File: src/rtl/pwm_gen_multi_if.sv
// Bus bundle for pwm_gen_multi: configuration/load inputs and the PWM, sync and ack outputs.
// PWM_GEN_MULTI_CENTER_EN adds the center-mode select and a count-direction debug signal.
interface pwm_gen_multi_if #(
    parameter int CNT_W = 8,
    parameter int N_CH  = 4
);
    logic                  en;
    logic [CNT_W-1:0]      period;
    logic [N_CH*CNT_W-1:0] duty;
    logic                  load;
    logic                  load_ack;
    logic                  sync;
    logic [N_CH-1:0]       out;
`ifdef PWM_GEN_MULTI_CENTER_EN
    logic                  center;
    logic                  dbg_dir;

    modport master (output en, period, duty, load, center,
                    input  load_ack, sync, out, dbg_dir);
    modport slave  (input  en, period, duty, load, center,
                    output load_ack, sync, out, dbg_dir);
`else
    modport master (output en, period, duty, load,
                    input  load_ack, sync, out);
    modport slave  (input  en, period, duty, load,
                    output load_ack, sync, out);
`endif
endinterface

File: src/rtl/pwm_gen_multi.sv
// N-channel PWM generator: one shared period counter, per-channel duty compare, shadowed settings.
// PWM_GEN_MULTI_CENTER_EN enables centre-aligned (up/down) counting selected per load.
module pwm_gen_multi #(
    parameter int CNT_W      = 8,
    parameter int N_CH       = 4,
    parameter int RST_PERIOD = 1,
    parameter int RST_DUTY   = 1
) (
    input  logic            clk,
    input  logic            rst,
    pwm_gen_multi_if.slave  bus_if
);
    // Handshake: load is a one-cycle strobe with no backpressure; load_ack pulses once
    // in the first cycle the captured values are active, however many loads preceded it.
    localparam logic [CNT_W-1:0] ONE   = CNT_W'(1);
    localparam logic [CNT_W-1:0] RST_P = CNT_W'(RST_PERIOD);
    localparam logic [CNT_W-1:0] RST_D = CNT_W'(RST_DUTY);

    logic [CNT_W-1:0]            cnt_q, cnt_d;
    logic [CNT_W-1:0]            p_act_q, p_act_d, p_sh_q, p_sh_d;
    logic [N_CH-1:0][CNT_W-1:0]  d_act_q, d_act_d, d_sh_q, d_sh_d, duty_in;
    logic                        pend_q, pend_d;
    logic                        ack_q, ack_d;
    logic                        sync_q, sync_d;
    logic [N_CH-1:0]             out_q, out_d;
    logic                        wrap, boundary;

    assign duty_in = bus_if.duty;

`ifdef PWM_GEN_MULTI_CENTER_EN
    typedef enum logic {DIR_UP = 1'b0, DIR_DOWN = 1'b1} dir_e;
    dir_e dir_q, dir_d;
    logic c_act_q, c_act_d, c_sh_q, c_sh_d;

    assign bus_if.dbg_dir = dir_q;

    // Up 0..P then down P-1..1; wrap is the last cycle before cnt returns to 0.
    always_comb begin
        dir_d = DIR_UP;
        cnt_d = '0;
        wrap  = 1'b0;
        if (c_act_q)
            wrap = (p_act_q == '0) ||
                   ((cnt_q == ONE) && ((dir_q == DIR_DOWN) || (p_act_q == ONE)));
        else
            wrap = (cnt_q == p_act_q);
        if (bus_if.en && !wrap) begin
            if (c_act_q && ((dir_q == DIR_DOWN) || (cnt_q == p_act_q))) begin
                cnt_d = cnt_q - ONE;
                dir_d = DIR_DOWN;
            end else begin
                cnt_d = cnt_q + ONE;
            end
        end
    end
`else
    always_comb begin
        wrap  = (cnt_q == p_act_q);
        cnt_d = '0;
        if (bus_if.en && !wrap) cnt_d = cnt_q + ONE;
    end
`endif

    // Idle counts as a boundary, so settings never change inside a running period.
    always_comb begin
        p_act_d  = p_act_q;
        d_act_d  = d_act_q;
        p_sh_d   = p_sh_q;
        d_sh_d   = d_sh_q;
        pend_d   = pend_q;
        ack_d    = 1'b0;
        boundary = !bus_if.en || wrap;
`ifdef PWM_GEN_MULTI_CENTER_EN
        c_act_d  = c_act_q;
        c_sh_d   = c_sh_q;
`endif
        if (bus_if.load && boundary) begin
            p_act_d = bus_if.period;
            d_act_d = duty_in;
            pend_d  = 1'b0;
            ack_d   = 1'b1;
`ifdef PWM_GEN_MULTI_CENTER_EN
            c_act_d = bus_if.center;
`endif
        end else if (pend_q && boundary) begin
            p_act_d = p_sh_q;
            d_act_d = d_sh_q;
            pend_d  = 1'b0;
            ack_d   = 1'b1;
`ifdef PWM_GEN_MULTI_CENTER_EN
            c_act_d = c_sh_q;
`endif
        end else if (bus_if.load) begin
            p_sh_d  = bus_if.period;
            d_sh_d  = duty_in;
            pend_d  = 1'b1;
`ifdef PWM_GEN_MULTI_CENTER_EN
            c_sh_d  = bus_if.center;
`endif
        end
    end

    always_comb begin
        out_d  = '0;
        sync_d = bus_if.en && (cnt_q == '0);
        for (int i = 0; i < N_CH; i++)
            out_d[i] = bus_if.en && (cnt_q < d_act_q[i]);
    end

    always_ff @(posedge clk or posedge rst) begin
        if (rst) begin
            cnt_q   <= '0;
            p_act_q <= RST_P;
            d_act_q <= {N_CH{RST_D}};
            p_sh_q  <= '0;
            d_sh_q  <= '0;
            pend_q  <= 1'b0;
            ack_q   <= 1'b0;
            sync_q  <= 1'b0;
            out_q   <= '0;
`ifdef PWM_GEN_MULTI_CENTER_EN
            dir_q   <= DIR_UP;
            c_act_q <= 1'b0;
            c_sh_q  <= 1'b0;
`endif
        end else begin
            cnt_q   <= cnt_d;
            p_act_q <= p_act_d;
            d_act_q <= d_act_d;
            p_sh_q  <= p_sh_d;
            d_sh_q  <= d_sh_d;
            pend_q  <= pend_d;
            ack_q   <= ack_d;
            sync_q  <= sync_d;
            out_q   <= out_d;
`ifdef PWM_GEN_MULTI_CENTER_EN
            dir_q   <= dir_d;
            c_act_q <= c_act_d;
            c_sh_q  <= c_sh_d;
`endif
        end
    end

    assign bus_if.out      = out_q;
    assign bus_if.sync     = sync_q;
    assign bus_if.load_ack = ack_q;
endmodule
File: src/flat_wrapper.sv
// flat-port wrapper written by rule: the top's interface ports become plain ports
module pwm_gen_multi_flat 
#(
    parameter int CNT_W      = 8,
    parameter int N_CH       = 4,
    parameter int RST_PERIOD = 1,
    parameter int RST_DUTY   = 1
)
  (clk, rst, bus_if_en, bus_if_period, bus_if_duty, bus_if_load, bus_if_load_ack, bus_if_sync, bus_if_out);
  pwm_gen_multi_if #(.CNT_W(CNT_W), .N_CH(N_CH)) bus_if_i ();
  input  logic clk;
  input  logic rst;
  input wire logic [$bits(bus_if_i.en)-1:0] bus_if_en;
  input wire logic [$bits(bus_if_i.period)-1:0] bus_if_period;
  input wire logic [$bits(bus_if_i.duty)-1:0] bus_if_duty;
  input wire logic [$bits(bus_if_i.load)-1:0] bus_if_load;
  output wire logic [$bits(bus_if_i.load_ack)-1:0] bus_if_load_ack;
  output wire logic [$bits(bus_if_i.sync)-1:0] bus_if_sync;
  output wire logic [$bits(bus_if_i.out)-1:0] bus_if_out;
  assign bus_if_i.en = bus_if_en;
  assign bus_if_i.period = bus_if_period;
  assign bus_if_i.duty = bus_if_duty;
  assign bus_if_i.load = bus_if_load;
  assign bus_if_load_ack = bus_if_i.load_ack;
  assign bus_if_sync = bus_if_i.sync;
  assign bus_if_out = bus_if_i.out;
  pwm_gen_multi #(.CNT_W(CNT_W), .N_CH(N_CH), .RST_PERIOD(RST_PERIOD), .RST_DUTY(RST_DUTY)) u_core (.clk(clk), .rst(rst), .bus_if(bus_if_i));
endmodule
File: config.mk
export PLATFORM = ihp-sg13g2
export DESIGN_NAME = pwm_gen_multi_flat
export DESIGN_NICKNAME = d
export VERILOG_FILES = /design/src/rtl/pwm_gen_multi_if.sv /design/src/rtl/pwm_gen_multi.sv /design/src/flat_wrapper.sv
export SDC_FILE = /design/constraint.sdc
export NUM_CORES = 1
export LEC_CHECK = 0
export BUFFER_PORTS_ARGS = -buffer_cell sg13g2_buf_2
export CAP_MARGIN = 20
export CORE_UTILIZATION = 45
export DETAILED_ROUTE_END_ITERATION = 8
export GPL_TIMING_DRIVEN = 0
export PLACE_DENSITY = 0.71
export SLEW_MARGIN = 20
export SYNTH_ARGS = -nofsm -noshare
export SYNTH_HDL_FRONTEND = slang
export SYNTH_SLANG_ARGS = --single-unit
File: constraint.sdc
create_clock -name clk -period 2.7 [get_ports clk]
set_clock_uncertainty 0.2 [all_clocks]
set_input_delay 0.54 -clock clk [delete_from_list [all_inputs] [get_ports clk]]
set_output_delay 0.54 -clock clk [all_outputs]
set_load 0.005 [all_outputs]
==> flow_summary.yaml, run 1 <==
grt:
  grt_pass1_vias: 4249
  overflow: 0
  grt_pass1_wl_um: 29000
  antenna_found_initial: 0
  grt_usage_pct: 8.45
  grt_max_degree: 17
critical_path:
  r2r_end: "u_core.d_act_q[15]"
  cp.required_ns: 2.72
  critPathTopFamily: "buffers and inverters"
  path_class: "reg -> reg"
  r2r_cells: 12
  reg2reg_from: "u_core.cnt_q[0]"
  cpPeakStageDelay_ns: 0.21
  worstPathCellList: "buf_4, buf_1, xnor2_1, nor4_2, a21o_1, buf_8, buf_16, buf_1, buf_8, buf_1, nand3_1, nand3_1"
  cp_slowest_cell: "nor4_2"
  r2r_slack_ns: 0.47
  endpoint_kind: "flip-flop"
  crit_path_start_kind: "flip-flop"
  critPathBufInv: 7
  critPathMaxFanout: 8
  cpMostUsedCell: "buf_1"
  cp.arrival_ns: 2.24
route:
  metal2_length_um: 9170
  ant_nets: 0
  vias: 4066
  viasPerCell: 7.01
  drt_wl_total_um: 18500
  wl_per_cell_um: 31.9
  drt-initial-drc-count: 289
  dr_wl_metal4_um: 1160
  route.top_layer_used: "Metal4"
  wl_metal3_um: 8200
  firstDrtPassIters: 5
  drcViolationCount: 0
place:
  io_buffer_count: 47
  dp_hpwl_um: 14500
  gp_congestion: 0.474
clock_network:
  htreeDepth: 4
  cts_setup_buffers: 0
  cts_buffer_depth: 2
  cts-resized-gates: 0
  cts_buffers: 17
  cts_tree: "done"
  cts_hold_buf: 0
  cts-root-buf: "buf_4"
  clock_sinks: 95
  clkTransAtPathRegs_ns: 0.03
  clk_latency_ns: 0.34
synth:
  netlist_instances: 463
  yosysWarnings: 1
  ys_types: 28
  ys.flop_type: "dfrbpq_1"
  netlist_area_mm2: 0.00862
  synth_seq_cells: 95
  syn_nets: 507
  ys_seq_area_share_pct: 54.0
  syn-mean-instance-area_um2: 18.6
worst_hold_path:
  hp-start: "u_core.d_act_q[0]"
  worstHoldEndpoint: "u_core.d_act_q[0]"
  holdPathStages: 2
  hold_class: "reg -> reg"
final_layout:
  final_common_cell: "dfrbpq_1"
  diodes: 0
  nNetsFinal: 625
  fillers: 1045
  synthToLayoutAreaGrowth_pct: 13.9
  drive_above_1_share_pct: 15.7
  final_cell_mix: "95 x dfrbpq_1, 71 x buf_1, 70 x o21ai_1, 59 x nand3_1, 56 x buf_2"
status:
  status: "complete, but fails checks"
  violations: "fanout limit"
timing:
  setup_tns_ns: 0
  hold_viol: 0
  drv_fanout: 1
  worst_pin_slew_ns: 0.275
  rsz0062_at_grt: "false"
  period_share_pct: 82.4
  setup_viol: 0
  fmax_ghz: 0.449
  timing.final.max_slew_violations: 0
  slew_headroom_pct: 89.0
  period_minus_slack_ns: 2.23
pwr:
  power_frac_comb_pct: 13.8
  p_leak_nw: 621
  p_int_mw: 2.88
  clkPwrFrac_pct: 22.0
  seqPwrFrac_pct: 64.1
  p_total_mw: 3.59
  p_per_area_mw_per_mm2: 366
  power.switching_mw: 0.707
  switching_share_pct: 19.7
  ir_drop_v: 0.00424
die:
  start_util_pct: 46.0
  num_tap_cells: 0
  dieArea_mm2: 0.0301
  io_pins: 50
  fp.dieW_um: 173
  rows: 36
  fp.dieH_um: 173
  core_mm2: 0.0187
flow_run:
  drv_cap: 0
cell usage after synthesis (8+ instances only):
master | n | area share (%)
dfrbpq_1 | 95 | 54
o21ai_1 | 70 | 7.4
nand3_1 | 59 | 6.2
mux2_1 | 40 | 8.4
nand4_1 | 25 | 3.2
a22oi_1 | 23 | 2.9
nor2_1 | 23 | 1.9
buf_1 | 19 | 1.6
inv_1 | 18 | 1.1
nand2_1 | 10 | 0.84
buf_2 | 9 | 0.95
nor2b_1 | 8 | 0.84
xor2_1 | 8 | 1.3
layout make-up:
cell class | count | area [µm²] | share of cell area (%)
Sequential cell | 95 | 4650 | 47.4
Timing Repair Buffer | 99 | 804 | 8.19
Clock inverter | 1 | 5.44 | 0.0554
Multi-Input combinational cell | 308 | 3360 | 34.2
Buffer | 42 | 508 | 5.17
Inverter | 18 | 98.0 | 0.998
Clock buffer | 17 | 392 | 3.99
stage by stage:
step | area (µm²) | hold WS [ns] | util (%) | cells | setup slack, ns
after global placement | 9040 | 0.0889 | 48.2 | 510 | -0.528
after CTS | 9820 | 0.108 | 52.4 | 580 | 0.486
final | 9820 | 0.109 | 52.4 | 580 | 0.474
after global routing | 9820 | 0.124 | 52.4 | 580 | 0.343
after detailed placement | 9420 | 0.0987 | 50.3 | 562 | 0.503
after floorplan | 8620 | 0.0708 | - | 463 | 0.114
power by group through the flow:
stage,combinational (mW),clock [mW],sequential (mW)
floorplan,0.346,0,2.28
global placement,0.446,0,2.32
detailed placement,0.490,0,2.32
CTS,0.493,0.801,2.30
global route,0.544,0.849,2.32
finish,0.497,0.791,2.30
flip-flops by register name (all words and copies together) (netlist names):
name	cells
u_core.pend_q	1
u_core.cnt_q	8
u_core.bus_if.sync	1
u_core.p_sh_q	8
u_core.d_sh_q	32
u_core.d_act_q	32
u_core.p_act_q	8
u_core.bus_if.load_ack	1
u_core.bus_if.out	4
worst min-delay path, delay by kind of cell (launching register included):
| family | cells | cell delay, ns |
|---|---|---|
| AOI/OAI and AO/OA | 1 | 0.06 |
| buffers and inverters | 1 | 0.03 |
| DFF | 1 | 0.18 |
kinds of logic (layout without fill, tap and decap cells):
kind of cell	after synthesis	in the layout	share of synthesized area, %
DFF	95	95	54.0
xor gates and xnor gates	15	15	2.53
buffers and inverters	60	177	7.03
muxes	40	40	8.42
AOI/OAI and AO/OA	109	109	12.5
and+or+nand+nor	144	144	15.5
worst max-delay path by stage:
stage          cells past startpoint       startpoint                endpoint  slack (ns)
3_3_place_gp                       2              rst       u_core.d_sh_q[17]       -0.53
3_5_place_dp                      12  u_core.cnt_q[0]      u_core.d_act_q[15]        0.50
6_report                          12  u_core.cnt_q[0]      u_core.d_act_q[15]        0.47
2_1_floorplan                      1              rst  u_core.bus_if.load_ack        0.11
4_1_cts                           12  u_core.cnt_q[0]      u_core.d_act_q[15]        0.49
5_1_grt                           12  u_core.cnt_q[0]      u_core.d_act_q[27]        0.34
per-layer routing:
metal,vias up,global-route usage (%)
Metal5,-,0
Metal1,1984,-
Metal3,181,13.0
Metal2,1901,21.3
Metal4,0,0.479
Note: power is estimated with default switching activity, not from simulation.
==> run 2, diff against run 1 <==
clock period = 2 ns   (was 2.7 ns; I/O delays follow)
==> flow_summary.yaml, run 2 (same netlist as run 1, synthesis figures left out) <==
die:
  core_mm2: 0.0187
  fp.dieW_um: 173
  dieArea_mm2: 0.0301
  start_util_pct: 46.0
  io_pins: 50
  fp.dieH_um: 173
  num_tap_cells: 0
  rows: 36
final_layout:
  final_cell_mix: "95 x dfrbpq_1, 70 x o21ai_1, 66 x buf_1, 62 x buf_2, 59 x nand3_1"
  top_regs: "u_core.d_act_q x32, u_core.d_sh_q x32"
  fillers: 1019
  nNetsFinal: 626
  stdcell_count: 581
  final_common_cell: "dfrbpq_1"
  diodes: 0
  drive_above_1_share_pct: 16.9
  synthToLayoutAreaGrowth_pct: 14.2
route:
  vias: 4086
  firstDrtPassIters: 4
  ant_nets: 0
  drt_wl_total_um: 18600
  viasPerCell: 7.03
  drt-initial-drc-count: 267
  wl_per_cell_um: 32.0
  drcViolationCount: 0
clock_network:
  clkTransAtPathRegs_ns: 0.04
  cts-root-buf: "buf_4"
  cts_buffers: 17
  clock_sinks: 95
  cts_hold_buf: 0
  clk_latency_ns: 0.35
  htreeDepth: 4
  cts_buffer_depth: 2
  cts_tree: "done"
grt:
  grt_pass1_vias: 4145
  grt_usage_pct: 8.51
  overflow: 0
  grt_max_degree: 17
  antenna_found_initial: 0
  grt_pass1_wl_um: 29000
pwr:
  p_leak_nw: 621
  ir_drop_v: 0.00640
  p_per_area_mw_per_mm2: 494
timing:
  drv_fanout: 1
  period_minus_slack_ns: 1.88
  timing.final.max_slew_violations: 0
  setup_viol: 0
  hold_ws_ns: 0.0431
  fmax_ghz: 0.531
  rsz0062_at_grt: "false"
  slew_headroom_pct: 89.4
  worst_pin_slew_ns: 0.265
  hold_viol: 0
  period_share_pct: 94.1
  setup_ws_ns: 0.118
place:
  dp_hpwl_um: 14400
  io_buffer_count: 47
  place_inst: 562
  pre_cts_ws_ns: -0.187
  gp_congestion: 0.472
status:
  status: "complete, but fails checks"
  violations: "fanout limit"
critical_path:
  cp.required_ns: 2.03
  cp.arrival_ns: 1.91
  path_class: "reg -> reg"
  crit_path_start_kind: "flip-flop"
  endpoint_kind: "flip-flop"
  critPathMaxFanout: 8
flow_run:
  drv_cap: 0
worst_hold_path:
  hold_class: "in -> reg"
[run 2: area by class of cell]
class,count,area [µm²],area share (%)
inverter,18,99.8,1.01
timing repair buffer,100,822,8.35
clock buffer,17,392,3.98
multi-input combinational,308,3360,34.1
buffer,42,508,5.16
clock inverter,1,5.44,0.0553
sequential,95,4650,47.3
[run 2: path summary, 6_finish.rpt]
path / depth (start not counted) / start / endpoint / slack [ns]
min in group asynchronous: 4 / rst / u_core.p_act_q[4] / 0.44
max in group asynchronous: 6 / rst / u_core.bus_if.out[3] / 0.76
worst max-delay path: 11 / u_core.cnt_q[2] / u_core.d_act_q[7] / 0.12
worst max register to register: 11 / u_core.cnt_q[2] / u_core.d_act_q[7] / 0.12
worst min register to register: 2 / u_core.d_act_q[1] / u_core.d_act_q[1] / 0.11
worst min-delay path: 3 / bus_if_duty[31] / u_core.d_act_q[31] / 0.04
[run 2: critical path, stage by stage (launching register included)]
cell      delay, ns
dfrbpq_1       0.18
buf_8          0.09
xor2_1         0.10
nor4_2         0.27
a21o_1         0.19
buf_8          0.09
buf_16         0.07
buf_2          0.14
buf_8          0.11
buf_2          0.14
nand3_1        0.12
nand3_1        0.06
[run 2: routing by layer]
metal   GRT usage [%]  part of all wire, %  wire length (µm)
Metal4          0.120                  5.8              1070
Metal5              0                    0                 0
Metal3           13.2                   45              8280
Metal2           21.7                   50              9230
[run 2: timing repair]
| item | 4_1_cts | 5_1_grt |
|---|---|---|
| resized for setup | 4 | 1 |
| pin swaps | 0 | 1 |
| endpoints found under the setup margin | 24 | 21 |
| setup buffers | 0 | 1 |
[run 2: report_power, final]
group	internal (mW)	total, mW	switching [mW]
sequential	2.96	3.10	0.142
clock	0.607	1.08	0.475
combinational	0.328	0.673	0.346
[run 2: metrics by stage]
stage	util (%)	power, mW	TNS, ns	cell area [µm²]
4_1_cts	52.4	4.86	0	9830
2_1_floorplan	-	3.54	0	8620
3_3_place_gp	48.2	3.72	-0.824	9040
6_report	52.5	4.86	0	9840
5_1_grt	52.5	5.02	0	9840
3_5_place_dp	50.3	3.78	-3.18	9420
==> run 3, diff against run 2 <==
CELL_PAD_IN_SITES_DETAIL_PLACEMENT = 1   (was not set)
CELL_PAD_IN_SITES_GLOBAL_PLACEMENT = 1   (was not set)
CORE_UTILIZATION = 44   (was 45)
PLACE_DENSITY = 0.81   (was 0.71)
==> flow_summary.yaml, run 3 (same netlist as run 1, synthesis figures left out) <==
pwr:
  p_total_mw: 5.60
  ir_drop_v: 0.00702
  switching_share_pct: 19.7
  p_per_area_mw_per_mm2: 549
  seqPwrFrac_pct: 55.7
  p_leak_nw: 567
  clkPwrFrac_pct: 31.7
  power.switching_mw: 1.10
  power_frac_comb_pct: 12.6
  p_int_mw: 4.49
clock_network:
  htreeDepth: 4
  cts_buffers: 17
  clk_latency_ns: 0.30
  clkTransAtPathRegs_ns: 0.03
  cts-root-buf: "buf_8"
  clock_sinks: 95
  cts_tree: "done"
  cts_buffer_depth: 2
place:
  io_buffer_count: 47
  dp_hpwl_um: 15700
  gp_congestion: 0.489
grt:
  grt_pass1_wl_um: 32500
  grt_max_degree: 17
  grt_pass1_vias: 4452
  grt_usage_pct: 9.54
  antenna_found_initial: 0
  overflow: 0
timing:
  slew_headroom_pct: 88.4
  hold_viol: 0
  period_minus_slack_ns: 1.90
  hold_ws_ns: 0.100
  timing.final.max_slew_violations: 0
  setup_viol: 0
  fmax_ghz: 0.527
  drv_fanout: 1
  worst_pin_slew_ns: 0.291
  period_share_pct: 94.9
  rsz0062_at_grt: "false"
flow_run:
  drv_cap: 0
die:
  start_util_pct: 45.3
  fp.dieW_um: 175
  io_pins: 50
  num_tap_cells: 0
  dieArea_mm2: 0.0306
  core_mm2: 0.0190
  fp.dieH_um: 175
  rows: 36
route:
  wl_metal3_um: 8980
  drt_wl_total_um: 21100
  firstDrtPassIters: 4
  vias: 4177
  dr_wl_metal4_um: 1060
  ant_nets: 0
  viasPerCell: 7.19
  drt-initial-drc-count: 279
  metal2_length_um: 11000
  wl_per_cell_um: 36.3
  drcViolationCount: 0
critical_path:
  cp_slowest_cell: "buf_1"
  cpPeakStageDelay_ns: 0.27
  crit_path_start_kind: "flip-flop"
  critPathBufInv: 6
  endpoint_kind: "flip-flop"
  cp.required_ns: 1.98
  worstPathCellList: "buf_2, buf_2, xor2_1, nor4_2, buf_2, buf_1, a21oi_2, buf_2, buf_1, mux2_1"
  cp.arrival_ns: 1.88
  path_class: "reg -> reg"
  critPathMaxFanout: 8
  cpMostUsedCell: "buf_2"
  critPathTopFamily: "buffers and inverters"
final_layout:
  synthToLayoutAreaGrowth_pct: 18.4
  utilization_pct: 53.7
  diodes: 0
  nNetsFinal: 626
  drive_above_1_share_pct: 17.0
  fillers: 1219
  final_cell_mix: "95 x dfrbpq_1, 70 x o21ai_1, 65 x buf_1, 62 x buf_2, 59 x nand3_1"
  final_common_cell: "dfrbpq_1"
  top_regs: "u_core.d_act_q x32, u_core.d_sh_q x32"
status:
  violations: "fanout limit"
  status: "complete, but fails checks"
worst_hold_path:
  hold_class: "in -> reg"
==> run 3: cell types whose count changed in the layout (fill, tap and decap cells not counted) <==
cell,before,now
buf_16,1,17
buf_1,66,65
buf_8,22,7
==> run 3: final cells by class <==
| cell class | count | area (µm²) | area share [%] |
|---|---|---|---|
| Timing Repair Buffer | 100 | 829 | 8.13 |
| Multi-Input combinational cell | 308 | 3360 | 32.9 |
| Clock buffer | 17 | 749 | 7.34 |
| Inverter | 18 | 99.8 | 0.978 |
| Clock inverter | 1 | 5.44 | 0.0534 |
| Buffer | 42 | 508 | 4.98 |
| Sequential cell | 95 | 4650 | 45.6 |
==> run 3: path summary, 6_finish.rpt <==
kind / startpoint / endpoint / slack (ns) / cells after the start
worst max-delay path: u_core.cnt_q[5] / u_core.d_sh_q[26] / 0.10 / 10
worst min-delay path: bus_if_duty[17] / u_core.d_sh_q[17] / 0.10 / 2
worst max register to register: u_core.cnt_q[5] / u_core.d_sh_q[26] / 0.10 / 10
worst min register to register: u_core.d_act_q[0] / u_core.d_act_q[0] / 0.11 / 2
max in group asynchronous: rst / u_core.p_sh_q[4] / 0.64 / 6
min in group asynchronous: rst / u_core.d_act_q[0] / 0.48 / 4
==> run 3: worst reg2reg max path: cells and delay by family, from the launching register on <==
kind,cells,stage delay (ns)
buffers and inverters,6,0.80
muxes,1,0.23
and+or+nand+nor,1,0.07
DFF,1,0.17
xor gates and xnor gates,1,0.16
AOI/OAI and AO/OA,1,0.16
==> run 3: per-stage QoR <==
stage | TNS (ns) | cells | worst slack [ns] | instance area (µm²)
3_5_place_dp | -3.60 | 561 | -0.207 | 9410
4_1_cts | -0.00733 | 579 | -0.00733 | 10200
3_3_place_gp | -1.35 | 510 | -0.0408 | 9040
5_1_grt | 0 | 581 | 0.0145 | 10200
6_report | 0 | 581 | 0.102 | 10200
2_1_floorplan | 0 | 463 | 0.362 | 8620
==> run 3: layer usage <==
layer / GRT usage, % / share of wire (%) / vias to the layer above
Metal1: - / - / 1988
Metal2: 24.7 / 52 / 2026
Metal3: 14.3 / 43 / 161
Metal4: 0.428 / 5.0 / 2
Metal5: 0 / 0.057 / -
==> run 3: repair_timing <==
| action | 4_1_cts | 5_1_grt |
|---|---|---|
| pin swaps | 0 | 1 |
| gates resized for setup | 5 | 2 |
| endpoints found under the setup margin | 25 | 31 |
| setup buffers | 0 | 2 |
| hold buffers | 0 | 0 |
| hold endpoints to repair | 0 | 0 |
==> run 3: power by group through the flow <==
stage | logic, mW | clock network (mW) | registers [mW]
floorplan | 0.467 | 0 | 3.07
global placement | 0.602 | 0 | 3.12
detailed placement | 0.672 | 0 | 3.13
CTS | 0.691 | 1.80 | 3.12
global route | 0.767 | 1.87 | 3.14
finish | 0.705 | 1.77 | 3.12
